===== src/rtl/perf_counter_bank.sv =====
// Purpose: per-instruction-class, cycle and external-event performance counters with snapshot shadows.
// Latency: live counters update one edge after the event is sampled; rd_data is combinational from rd_sel.
// Backpressure: none; events are counted every unhalted cycle and never stalled.
//
// Ports:
//   clk, reset        - clock, asynchronous active-low reset
//   op, retire        - opcode and valid flag of the retiring instruction (J/R/I classification)
//   halt              - freezes every increment; clr and snap still act
//   ev                - N_EXT external event pulses, channel 4+k
//   clr, snap         - synchronous clear of live counters/ovf; copy live counters into shadows
//   rd_sel, rd_data   - shadow register read port (0 when rd_sel is past the last channel)
//   statJ/R/I/TC      - live counters of channels 0..3
//   ovf, snap_valid   - sticky per-channel overflow flags; a snapshot has been taken since reset
//
// Build option: define PERF_SATURATE_EN to make counters hold at all-ones instead of wrapping.
module perf_counter_bank #(
  parameter int CNT_W = 32,
  parameter int N_EXT = 4,
  parameter int SEL_W = 4
) (
  input  logic               clk,
  input  logic               reset,
  input  logic [5:0]         op,
  input  logic               retire,
  input  logic               halt,
  input  logic [N_EXT-1:0]   ev,
  input  logic               clr,
  input  logic               snap,
  input  logic [SEL_W-1:0]   rd_sel,
  output logic [CNT_W-1:0]   rd_data,
  output logic [CNT_W-1:0]   statJ,
  output logic [CNT_W-1:0]   statR,
  output logic [CNT_W-1:0]   statI,
  output logic [CNT_W-1:0]   statTC,
  output logic [4+N_EXT-1:0] ovf,
  output logic               snap_valid
);

  localparam int NCH = 4 + N_EXT;

  logic [CNT_W-1:0] cnt_q  [NCH];
  logic [CNT_W-1:0] cnt_d  [NCH];
  logic [CNT_W-1:0] shad_q [NCH];
  logic [NCH-1:0]   ovf_q;
  logic [NCH-1:0]   ovf_d;
  logic             snap_valid_q;
  logic [NCH-1:0]   inc;

  // Per-channel increment request; halt masks everything, TC counts every unhalted cycle.
  always_comb begin
    inc = '0;
    if (!halt) begin
      inc[3] = 1'b1;
      if (retire) begin
        if (op == 6'h00) begin
          inc[1] = 1'b1;
        end else if (op == 6'h02 || op == 6'h03) begin
          inc[0] = 1'b1;
        end else begin
          inc[2] = 1'b1;
        end
      end
      inc[NCH-1:4] = ev;
    end
  end

  always_comb begin
    ovf_d = ovf_q;
    for (int c = 0; c < NCH; c++) begin
      cnt_d[c] = cnt_q[c];
      if (inc[c]) begin
        if (&cnt_q[c]) begin
          ovf_d[c] = 1'b1;
`ifdef PERF_SATURATE_EN
          cnt_d[c] = cnt_q[c];
`else
          cnt_d[c] = '0;
`endif
        end else begin
          cnt_d[c] = cnt_q[c] + CNT_W'(1);
        end
      end
    end
    // Clear overrides any increment landing on the same edge.
    if (clr) begin
      ovf_d = '0;
      for (int c = 0; c < NCH; c++) begin
        cnt_d[c] = '0;
      end
    end
  end

  always_ff @(posedge clk or negedge reset) begin
    if (!reset) begin
      for (int c = 0; c < NCH; c++) begin
        cnt_q[c]  <= '0;
        shad_q[c] <= '0;
      end
      ovf_q        <= '0;
      snap_valid_q <= 1'b0;
    end else begin
      for (int c = 0; c < NCH; c++) begin
        cnt_q[c] <= cnt_d[c];
        // Shadows take the pre-increment, pre-clear live value.
        if (snap) begin
          shad_q[c] <= cnt_q[c];
        end
      end
      ovf_q <= ovf_d;
      if (snap) begin
        snap_valid_q <= 1'b1;
      end
    end
  end

  // Compare-based mux so out-of-range selects read as zero without indexing past the array.
  always_comb begin
    rd_data = '0;
    for (int c = 0; c < NCH; c++) begin
      if (rd_sel == SEL_W'(c)) begin
        rd_data = shad_q[c];
      end
    end
  end

  assign statJ      = cnt_q[0];
  assign statR      = cnt_q[1];
  assign statI      = cnt_q[2];
  assign statTC     = cnt_q[3];
  assign ovf        = ovf_q;
  assign snap_valid = snap_valid_q;

endmodule


===== config.mk =====
export PLATFORM = ihp-sg13g2
export DESIGN_NAME = perf_counter_bank
export DESIGN_NICKNAME = d
export VERILOG_FILES = /design/src/rtl/perf_counter_bank.sv
export SDC_FILE = /design/constraint.sdc
export NUM_CORES = 1
export LEC_CHECK = 0
export ABC_AREA = 1
export BUFFER_PORTS_ARGS = -buffer_cell sg13g2_buf_2
export CAP_MARGIN = 5
export CORE_MARGIN = 17
export CORE_UTILIZATION = 55
export DETAILED_ROUTE_END_ITERATION = 16
export PLACE_DENSITY = 0.77
export REMOVE_ABC_BUFFERS = 1
export SETUP_SLACK_MARGIN = 0.2
export SYNTH_ARGS = -nofsm -noshare
export SYNTH_HDL_FRONTEND = slang
export SYNTH_SLANG_ARGS = --single-unit

===== constraint.sdc =====
create_clock -name clk -period 6.35 [get_ports clk]
set_input_delay 1.27 -clock clk [delete_from_list [all_inputs] [get_ports clk]]
set_output_delay 1.27 -clock clk [all_outputs]
set_load 0.005 [all_outputs]

After elaboration in Yosys (flattened, before gate mapping):

Index checks and enable logic that the tools add are counted.

* bits in registers: 521
* input port bits: 20
* output and inout port bits: 169
* word-level logic and storage cells: 126

* $add $sub $neg: 8
* equality and inequality tests: 9
* muxes and demuxes: 49
* reduce and logical (&&, ||, !) cells: 35

Operators with widths (number)
* $mux W32: 24
* $add A32 B1 Y32 const B: 8
* $mux W256: 1
* $reduce_and A32 Y1: 8
* $reduce_bool A2 Y1: 16
* $mux W1: 21
* $eq A4 B3 Y1 const B: 4
* $mux W8: 2
* $reduce_and A2 Y1: 8
* $eq A6 B2 Y1 const B: 2
* $eq A4 B2 Y1 const B: 2
* $logic_not A6 Y1: 1
* $eq A4 B1 Y1 const B: 1
* $logic_not A4 Y1: 1
* $mux W3: 1
* $logic_or A1 B1 Y1: 1

Longest topological paths before layout:

Gate-level depths: netlist (run 1).

* depth in word-level cells: 9
* depth in mapped cells: 24
* depth with buffers taken out: 22

Least setup slack after synthesis (run 1):

Ideal clock, no wire load.

* path type: in2out
* start: input rd_sel[3]
* end: output rd_data[10]
* arrival time: 1.891 ns
* required time: 5.080 ns
* setup slack: 3.189 ns
* stages on the path: 6
* path buffers: 2
* cells stage by stage: nor2_1 -> nor2b_1 -> buf_1 -> buf_1 -> a22oi_1 -> nand4_1

* longest elaborated chain between the ends: 9
* elaborated cells on any way between the ends: 16
* classes of those cells: eq/ne (7); mux (8); reduce/logical (1)

Ends and longest elaborated chain
* from (decl): RTL line 29 `input logic [SEL_W-1:0] rd_sel,`
* $logic_not A4 Y1: RTL line 120 `if (rd_sel == SEL_W'(c)) begin`
* $mux W32 (7 in a row): RTL line 120
* $mux W32 (*): RTL line 120
* to (decl): RTL line 30 `output logic [CNT_W-1:0] rd_data,`

Every way passes the cells marked *; elsewhere a longest branch is shown, timed or not.

Worst setup path after layout (run 1):

* start: input rd_sel[3]
* end: output rd_data[22]

The elaborated chain is that of the path after synthesis.

==> impl_metrics.tcl, run 1 <==
set metrics [dict create \
    syn-instance-count 2582 \
    routed_wl_mm 99.8 \
    clockPowerShare_pct 40.8 \
    worstPathCellList "buf_2 > nor2_1 > nor2b_1 > buf_1 > buf_1 > buf_1 > a22oi_1 > nand4_1 > buf_2" \
    cpLargestDelayFamily "buffers and inverters" \
    start_util_pct 56.1 \
    overflow 0 \
    max_freq_mhz 242 \
    slew_viol_final 0 \
    clock_path_buffers 3 \
    antenna_found_initial 0 \
    synth_top_area_share_pct 58.8 \
    grt_start_max_net_pins 17 \
    cp.required_ns 5.08 \
    yosysUniqueCellTypes 36 \
    max_stage_delay_ns 0.26 \
    timing.rr.start "statTC[2]" \
    synth_common_cells "dfrbpq_1 (521), nor2_1 (467), inv_1 (271)" \
    fp.dieW_um 315 \
    hold_class "register to register" \
    path_common_cell "buf_1" \
    start_kind "input port" \
    syn_avg_cell_area_um2 16.8 \
    critPathBufInv 5 \
    drt_first_pass_iters 5 \
    num_vias 19800 \
    cp_slowest_cell "buf_1" \
    syn_area_mm2 0.0434 \
    swShare_pct 15.4 \
    cts_setup_buffers 0 \
    num_antenna_cells 0 \
    irDropWorstVdd_v 0.00322 \
    drive_above_1_share_pct 12.5 \
    status "complete, but fails checks" \
    dp_hpwl_mm 78.2 \
    yosysWarnings 1 \
    synth-seq-cells 521 \
    pwr-share-comb_pct 2.8 \
    power_frac_seq_pct 56.5 \
    synth_ff_type "dfrbpq_1" \
    drt-initial-drc-count 1663 \
    cp.arrival_ns 2.87 \
    root_buffer "buf_16" \
    path_max_fanout 8 \
    num_tap_cells 0 \
    areaGrowthSynthToFinish_pct 13.4 \
    ys_top_cells_by_area "dfrbpq_1 (59%), nor2_1 (7.8%), nor3_1 (5.1%), a21oi_1 (4.4%), mux2_1 (4.2%)" \
    via_per_inst 6.98 \
    grt_util_all_layers_pct 12.9 \
    period_minus_slack_ns 4.14 \
    drc_errors 0 \
    clk_pin_slew_worst_paths_ns 0.02 \
    hold_buffers 0 \
    cts.sinks 521 \
    routedWlPerCell_um 35.2 \
    power_switching_mw 1.24 \
    cts_tree "done" \
    leakage_nw 2100 \
    finalHoldViolations 0 \
    power_density_mw_per_mm2 164 \
    grt_setup_unrepaired "false" \
    clk_latency_ns 0.32 \
    gp_congestion 0.521 \
    core_area_mm2 0.0774 \
    setup_tns_ns 0 \
    fin_worst_skew_ns 0.00814 \
    h-tree-depth 4 \
    die_h_um 315 \
    synth.most_common_cell "dfrbpq_1" \
    nets 2842 \
    drv_cap 0 \
    startpoint "rd_sel[3]" \
    hp-start "cnt_q[124]" \
    yosysTopAreaCell "dfrbpq_1" \
    numCtsBuffers 83 \
    setup_violations 0 \
    ys_seq_area_share_pct 58.8 \
    ioPinCount 189 \
    cp-end-kind "output pin" \
    port_buffers 188 \
    antenna_left 0 \
    die-area_mm2 0.0992 \
    violations "max-fanout violations" \
    p_int_mw 6.82 \
    slew_headroom_pct 74.5 \
    drv_fanout 1 \
    grt_pass1_wl_mm 148 \
    min_period_over_period_pct 65.2 \
    grt_pass1_vias 19400 \
    tightest_slew_ns 0.639 \
    utilization_pct 63.6 \
    std_cell_rows 73 \
    crit_type "input port to output pin" \
    cts_resized 0 \
]
## through the flow
step	cell area (um2)	hold WS (ns)	instances	total power [mW]	setup slack (ns)
3_3_place_gp	44800	0.277	2737	4.80	2.39
4_1_cts	49200	0.295	2836	8.05	2.27
5_1_grt	49200	0.314	2836	8.19	2.13
6_report	49200	0.295	2836	8.07	2.21
3_5_place_dp	44800	0.289	2737	4.80	2.27
2_1_floorplan	41400	0.264	2325	4.64	2.50
## layer usage
metal / vias up / wire [um] / global-route usage [%]
Metal1: 9437 / - / -
Metal2: 9595 / 50400 / 32.2
Metal3: 758 / 42000 / 19.4
Metal4: 14 / 7300 / 1.53
Metal5: - / 86 / 0
## registers in the layout, summed over array words and instances (netlist names)
register,count
statR,32
snap_valid,1
statJ,32
shad_q,256
statI,32
cnt_q,128
statTC,32
ovf,8
## worst reg2reg max path: stages (launching register included)
cell	delay [ns]
dfrbpq_1	0.23
nand3_1	0.16
nor2_1	0.09
inv_1	0.05
nor2_1	0.14
inv_2	0.06
nor2_1	0.15
nand3_1	0.22
nor3_2	0.27
nand4_1	0.33
nor3_2	0.25
nand4_1	0.37
nor3_1	0.50
nand2_1	0.12
nor2_1	0.12
nor2_1	0.06
nor2_1	0.05
## power groups by stage
| stage | registers, mW | clock network (mW) | logic [mW] |
|---|---|---|---|
| 2_1_floorplan | 4.57 | 0 | 0.0699 |
| 3_3_place_gp | 4.59 | 0 | 0.210 |
| 3_5_place_dp | 4.59 | 0 | 0.217 |
| 4_1_cts | 4.55 | 3.27 | 0.220 |
| 5_1_grt | 4.56 | 3.39 | 0.243 |
| 6_report | 4.56 | 3.29 | 0.222 |
## kinds of logic after synthesis
group,share of synthesized area (%)
flip-flops,58.8
buffers and inverters,8.13
AND/OR/NAND/NOR,20.7
AO/OA/AOI/OAI,8.16
multiplexers,4.22
## cell usage in the layout (no fill, tap or decap), drive strengths merged, types with 26 or more instances in the layout
| cell type | Yosys | layout |
|---|---|---|
| nand3 | 34 | 34 |
| mux2 | 101 | 101 |
| nor2 | 485 | 485 |
| inv | 280 | 281 |
| buf | 257 | 510 |
| dfrbpq | 521 | 521 |
| a22oi | 128 | 128 |
| nor3 | 261 | 261 |
| a21oi | 211 | 211 |
| nand4 | 64 | 64 |
| nor2b | 26 | 26 |
| nand2 | 136 | 136 |
## worst paths after layout
check | slack [ns] | to | depth (start not counted)
min | 0.30 | cnt_q[124] | 1
min reg2reg | 0.30 | cnt_q[124] | 1
max reg2reg | 3.07 | statTC[31] | 16
max in group asynchronous | 3.59 | shad_q[70] | 7
min in group asynchronous | 1.16 | shad_q[124] | 1
max | 2.21 | rd_data[22] | 9
## layout make-up
cell class              instances  area (um2)
clock inverters                 1        5.44
flip-flops and latches        521       25500
inverters                     280        1580
fillers                      3609       28100
repair buffers                412        3330
clock buffers                  98        4450
multi-input cells            1524       14300
Power figures use the tool's default switching activity.
==> run 2: changes to the inputs <==
--- a/config.mk
+++ b/config.mk
@@ -5,13 +5,13 @@
 export SDC_FILE = /design/constraint.sdc
 export NUM_CORES = 1
 export LEC_CHECK = 0
-export ABC_AREA = 1
+export ABC_AREA = 0
 export BUFFER_PORTS_ARGS = -buffer_cell sg13g2_buf_2
 export CAP_MARGIN = 5
 export CORE_MARGIN = 17
 export CORE_UTILIZATION = 55
 export DETAILED_ROUTE_END_ITERATION = 16
-export PLACE_DENSITY = 0.77
+export PLACE_DENSITY = 0.76
 export REMOVE_ABC_BUFFERS = 1
 export SETUP_SLACK_MARGIN = 0.2
 export SYNTH_ARGS = -nofsm -noshare
==> constraint.sdc (replaced) <==
create_clock -name clk -period 4 [get_ports clk]
set_input_delay 0.8 -clock clk [delete_from_list [all_inputs] [get_ports clk]]
set_output_delay 0.8 -clock clk [all_outputs]
set_load 0.005 [all_outputs]
==> run 2 against run 1 <==
The run still ends with max-fanout violations unresolved. Non-clock buffer count grew 25. Final cell count fell by 10%. Core utilization is 2.8 points lower. Clock-buffer cell count is the same. Critical path depth fell by 2. Setup slack lost 1.5 ns. Sequential cell count stayed put.
==> impl_metrics.tcl, run 2 <==
set metrics [dict create \
    antenna_found_initial 0 \
    slew_viol_final 0 \
    ioPinCount 189 \
    busiest_layer "Metal2" \
    port_buffers 188 \
    synth-seq-cells 521 \
    syn_avg_cell_area_um2 19.1 \
    drt_first_pass_iters 4 \
    setup_violations 0 \
    cts_tree "done" \
    dpl.cell_count 2452 \
    dp_hpwl_mm 74.2 \
    period_minus_slack_ns 3.25 \
    ys_seq_area_share_pct 54.2 \
    std_cell_rows 76 \
    die-area_mm2 0.107 \
    hold_class "register to register" \
    hold_buffers 0 \
    whs_path_depth 2 \
    start_kind "input port" \
    slew_headroom_pct 61.0 \
    metal2_usage_pct 28.5 \
    syn_area_mm2 0.0471 \
    yosysTopAreaCell "dfrbpq_1" \
    cp.arrival_ns 2.45 \
    cts.sinks 521 \
    synth_top_area_share_pct 54.2 \
    clk_latency_ns 0.33 \
    nets 2557 \
    num_antenna_cells 0 \
    status "complete, but fails checks" \
    drive_above_1_share_pct 12.6 \
    antenna_left 0 \
    final_common_cell "dfrbpq_1" \
    biggestRegsByFlops "shad_q: 256 flops, cnt_q: 128 flops" \
    cts_resized 0 \
    grt_pass1_wl_mm 143 \
    violations "max-fanout violations" \
    finalHoldViolations 0 \
    tightest_slew_ns 0.979 \
    root_buffer "buf_16" \
    final_cell_mix "dfrbpq_1 (521), mux2_1 (264), nor2_1 (243)" \
    grt_pass1_vias 18300 \
    synth_ff_type "dfrbpq_1" \
    start_util_pct 56.2 \
    drv_fanout 1 \
    yosysUniqueCellTypes 35 \
    synth.most_common_cell "dfrbpq_1" \
    routedWlPerCell_um 37.6 \
    largest_reg_flops 256 \
    power_density_mw_per_mm2 246 \
    core_area_mm2 0.0838 \
    path_max_fanout 7 \
    fp.dieW_um 327 \
    die_h_um 327 \
    num_vias 18200 \
    largest_register "shad_q" \
    numCtsBuffers 83 \
    drt-initial-drc-count 1266 \
    grt_use_metal3_pct 17.9 \
    final-instance-count-excl-fill 2551 \
    routed_wl_mm 95.9 \
    h-tree-depth 4 \
    clock_path_buffers 3 \
    drc_errors 0 \
    num_tap_cells 0 \
    yosysWarnings 1 \
    fin_worst_skew_ns 0.0110 \
    cp.required_ns 3.20 \
    min_period_over_period_pct 81.3 \
    cts_setup_buffers 0 \
    max_freq_mhz 308 \
    synth_common_cells "dfrbpq_1 (521), buf_1 (303), mux2_1 (264)" \
    areaGrowthSynthToFinish_pct 8.43 \
    drv_cap 0 \
    gp_congestion 0.566 \
    via_per_inst 7.14 \
    irDropWorstVdd_v 0.00333 \
    grt_setup_unrepaired "false" \
    syn-instance-count 2461 \
    grt_start_max_net_pins 17 \
    total_power_mw 12.6 \
    grt_util_all_layers_pct 11.5 \
    setup_tns_ns 0 \
    leakage_nw 2420 \
    cp-end-kind "output pin" \
    utilization_pct 60.9 \
    overflow 0 \
    clk_pin_slew_worst_paths_ns 0.02 \
    ff2ff_path_depth 6 \
    use_metal4_pct 0.556 \
    crit_type "input port to output pin" \
    ys_top_cells_by_area "dfrbpq_1 (54%), mux2_1 (10%), buf_1 (4.7%), nor2_1 (3.7%), xnor2_1 (3.2%)" \
]
-- run 2: cell types whose count changed after synthesis, moves of 45 or more --
cell	change
a21oi_1	-175
buf_1	+55
nor3_1	-212
nand3_1	+48
nand4_1	+56
mux2_1	+163
nor2_1	-224
buf_2	+81
inv_1	-227
nand2_1	-45
xor2_1	+104
xnor2_1	+105
-- run 2: worst max-delay path: stages --
cell      delay [ns]
buf_2           0.08
nand2b_1        0.14
nor3_1          0.76
buf_1           0.31
a22oi_1         0.12
nand4_1         0.11
buf_2           0.11
-- run 2: routing by layer --
metal   vias to the layer above  wire length, um
Metal1                     8884                -
Metal2                     8682            49000
Metal3                      635            42100
Metal4                       10             4670
Metal5                        -               96
-- run 2: power breakdown --
part           switching (mW)  internal, mW
clock network            1.64          3.55
registers              0.0127          7.08
logic                   0.177         0.100
-- run 2: layout make-up --
class | instances | area [um2]
fill | 3889 | 32800
sequential | 521 | 25500
multi-input combinational | 1450 | 17300
clock buffer | 98 | 4450
timing repair buffer | 437 | 3550
inverter | 44 | 240
clock inverter | 1 | 5.44
-- run 2: logic make-up (layout without fill, tap and decap cells) --
kind of cell	count (synthesis)	count (layout)	synth area share, %
and+or+nand+nor	768	768	15.4
buffers and inverters	490	580	9.08
xor gates and xnor gates	209	209	6.44
muxes	265	265	10.2
AOI/OAI and AO/OA	208	208	4.61
DFF	521	521	54.2
-- run 2: through the flow --
step | area (um2) | hold WS (ns) | setup slack, ns
finish | 51000 | 0.294 | 0.748
global route | 51000 | 0.310 | 0.719
CTS | 51000 | 0.296 | 0.851
detailed placement | 46600 | 0.286 | 0.850
global placement | 46600 | 0.280 | 0.925
floorplan | 43000 | 0.271 | 0.698
-- run 2: worst paths after layout --
kind                       startpoint           to  slack [ns]
max                         rd_sel[3]  rd_data[11]        0.75
min                            ovf[0]       ovf[0]        0.29
max reg2reg                  cnt_q[0]    cnt_q[31]        2.00
min reg2reg                    ovf[0]       ovf[0]        0.29
max in group asynchronous       reset   statTC[29]        2.11
min in group asynchronous       reset  shad_q[207]        0.78
==> run 3: changes to the inputs <==
==> constraint.sdc (replaced) <==
create_clock -name clk -period 3.3 [get_ports clk]
set_input_delay 0.66 -clock clk [delete_from_list [all_inputs] [get_ports clk]]
set_output_delay 0.66 -clock clk [all_outputs]
set_load 0.005 [all_outputs]
==> run 3 against run 2 <==
The flow still finishes with violations (max-fanout violations). Wire length is 0.46% higher. Design area increased by 0.22%. Die area did not move. Combinational power grew 22%. Setup slack worse by 0.19 ns. Non-clock buffer count up 12. Sequential power rose by 21%. Hold slack improved by 0.0069 ns. Sequential cell count is the same.
==> impl_metrics.tcl, run 3 (synthesis gave the netlist of run 2 again) <==
set metrics [dict create \
    wl_metal2_mm 48.5 \
    port_buffers 188 \
    cp.required_ns 2.64 \
    numCtsBuffers 83 \
    power_density_mw_per_mm2 297 \
    hold_buffers 0 \
    top_layer "Metal5" \
    path_common_cell "buf_1" \
    whs_path_depth 2 \
    die-area_mm2 0.107 \
    num_tap_cells 0 \
    leakage_nw 2430 \
    clk_pin_slew_worst_paths_ns 0.02 \
    num_vias 18400 \
    drv_cap 0 \
    cts_tree "done" \
    min_period_over_period_pct 83.0 \
    h-tree-depth 4 \
    largest_reg_flops 256 \
    worstPathCellList "buf_2 > inv_1 > nand2_1 > nor3_1 > buf_1 > buf_1 > buf_1 > a22oi_1 > nand4_1 > buf_2" \
    dp_hpwl_mm 74.2 \
    die_h_um 327 \
    total_power_mw 15.2 \
    nets 2569 \
    grt_pass1_vias 18300 \
    cts_setup_buffers 0 \
    std_cell_rows 76 \
    drt_first_pass_iters 5 \
    largest_register "shad_q" \
    irDropWorstVdd_v 0.0129 \
    grt_util_all_layers_pct 11.5 \
    biggestRegsByFlops "shad_q: 256 flops, cnt_q: 128 flops" \
    root_buffer "buf_16" \
    drt-initial-drc-count 1416 \
    cp-end-kind "output pin" \
    drive_above_1_share_pct 12.5 \
    cts.sinks 521 \
    tightest_slew_ns 0.785 \
    dr_wl_metal4_mm 5.15 \
    clk_latency_ns 0.32 \
    status "complete, but fails checks" \
    final_cell_mix "dfrbpq_1 (521), mux2_1 (264), buf_1 (250)" \
    drv_fanout 1 \
    setup_violations 0 \
    max_freq_mhz 365 \
    fp.dieW_um 327 \
    violations "max-fanout violations" \
    routed_wl_mm 96.3 \
    cp.arrival_ns 2.08 \
    grt_start_max_net_pins 17 \
    drc_errors 0 \
    areaGrowthSynthToFinish_pct 8.66 \
    via_per_inst 7.17 \
    utilization_pct 61.0 \
    clock_path_buffers 3 \
    gp_congestion 0.576 \
    grt_pass1_wl_mm 143 \
    start_kind "input port" \
    cts_resized 0 \
    metal3WireLength_mm 42.4 \
    grt_setup_unrepaired "false" \
    ff2ff_path_depth 5 \
    routedWlPerCell_um 37.6 \
    overflow 0 \
    fin_worst_skew_ns 0.0118 \
    ioPinCount 189 \
    antenna_found_initial 0 \
    slew_viol_final 0 \
    hold_class "register to register" \
    period_minus_slack_ns 2.74 \
    slew_headroom_pct 68.7 \
    max_stage_delay_ns 0.28 \
    path_max_fanout 8 \
    final_common_cell "dfrbpq_1" \
    crit_type "input port to output pin" \
    finalHoldViolations 0 \
    core_area_mm2 0.0838 \
    antenna_left 0 \
    start_util_pct 56.2 \
    cp_slowest_cell "buf_1" \
    setup_tns_ns 0 \
    num_antenna_cells 0 \
]
-- run 3: layer usage --
layer | global-route usage, % | vias up
Metal1 | - | 8912
Metal2 | 28.1 | 8779
Metal3 | 18.1 | 653
Metal4 | 0.926 | 21
Metal5 | 0.0607 | -
-- run 3: stage by stage --
step	setup slack [ns]	hold slack, ns	std cells	cell area, um2
after floorplan	0.278	0.271	2015	43000
after global placement	0.678	0.278	2464	46700
after detailed placement	0.592	0.297	2464	46700
after CTS	0.621	0.304	2563	51200
after global routing	0.433	0.322	2563	51200
final	0.560	0.301	2563	51200
-- run 3: worst paths after layout --
path	from	endpoint	slack, ns
max	rd_sel[1]	rd_data[1]	0.56
min	ovf[3]	ovf[3]	0.30
max reg2reg	cnt_q[2]	cnt_q[14]	1.36
min reg2reg	ovf[3]	ovf[3]	0.30
max in group asynchronous	reset	ovf[6]	1.57
min in group asynchronous	reset	shad_q[45]	0.72
-- run 3: worst max-delay path: cells and delay by family --
kind | cells | cell delay [ns]
AO/OA/AOI/OAI | 1 | 0.13
buffers and inverters | 6 | 0.97
AND/OR/NAND/NOR | 3 | 0.30
-- run 3: final cells by class --
class                           instances  area (um2)
Clock buffer                           98        4450
Clock inverter                          1        5.44
Sequential cell                       521       25500
Timing Repair Buffer                  449        3660
Fill cell                            3831       32700
Multi-Input combinational cell       1450       17300
Inverter                               44         240
-- run 3: where the power goes --
part	total [mW]	internal (mW)	switching (mW)
registers	8.59	8.58	0.0151
logic	0.339	0.123	0.215
clock network	6.28	4.31	1.97
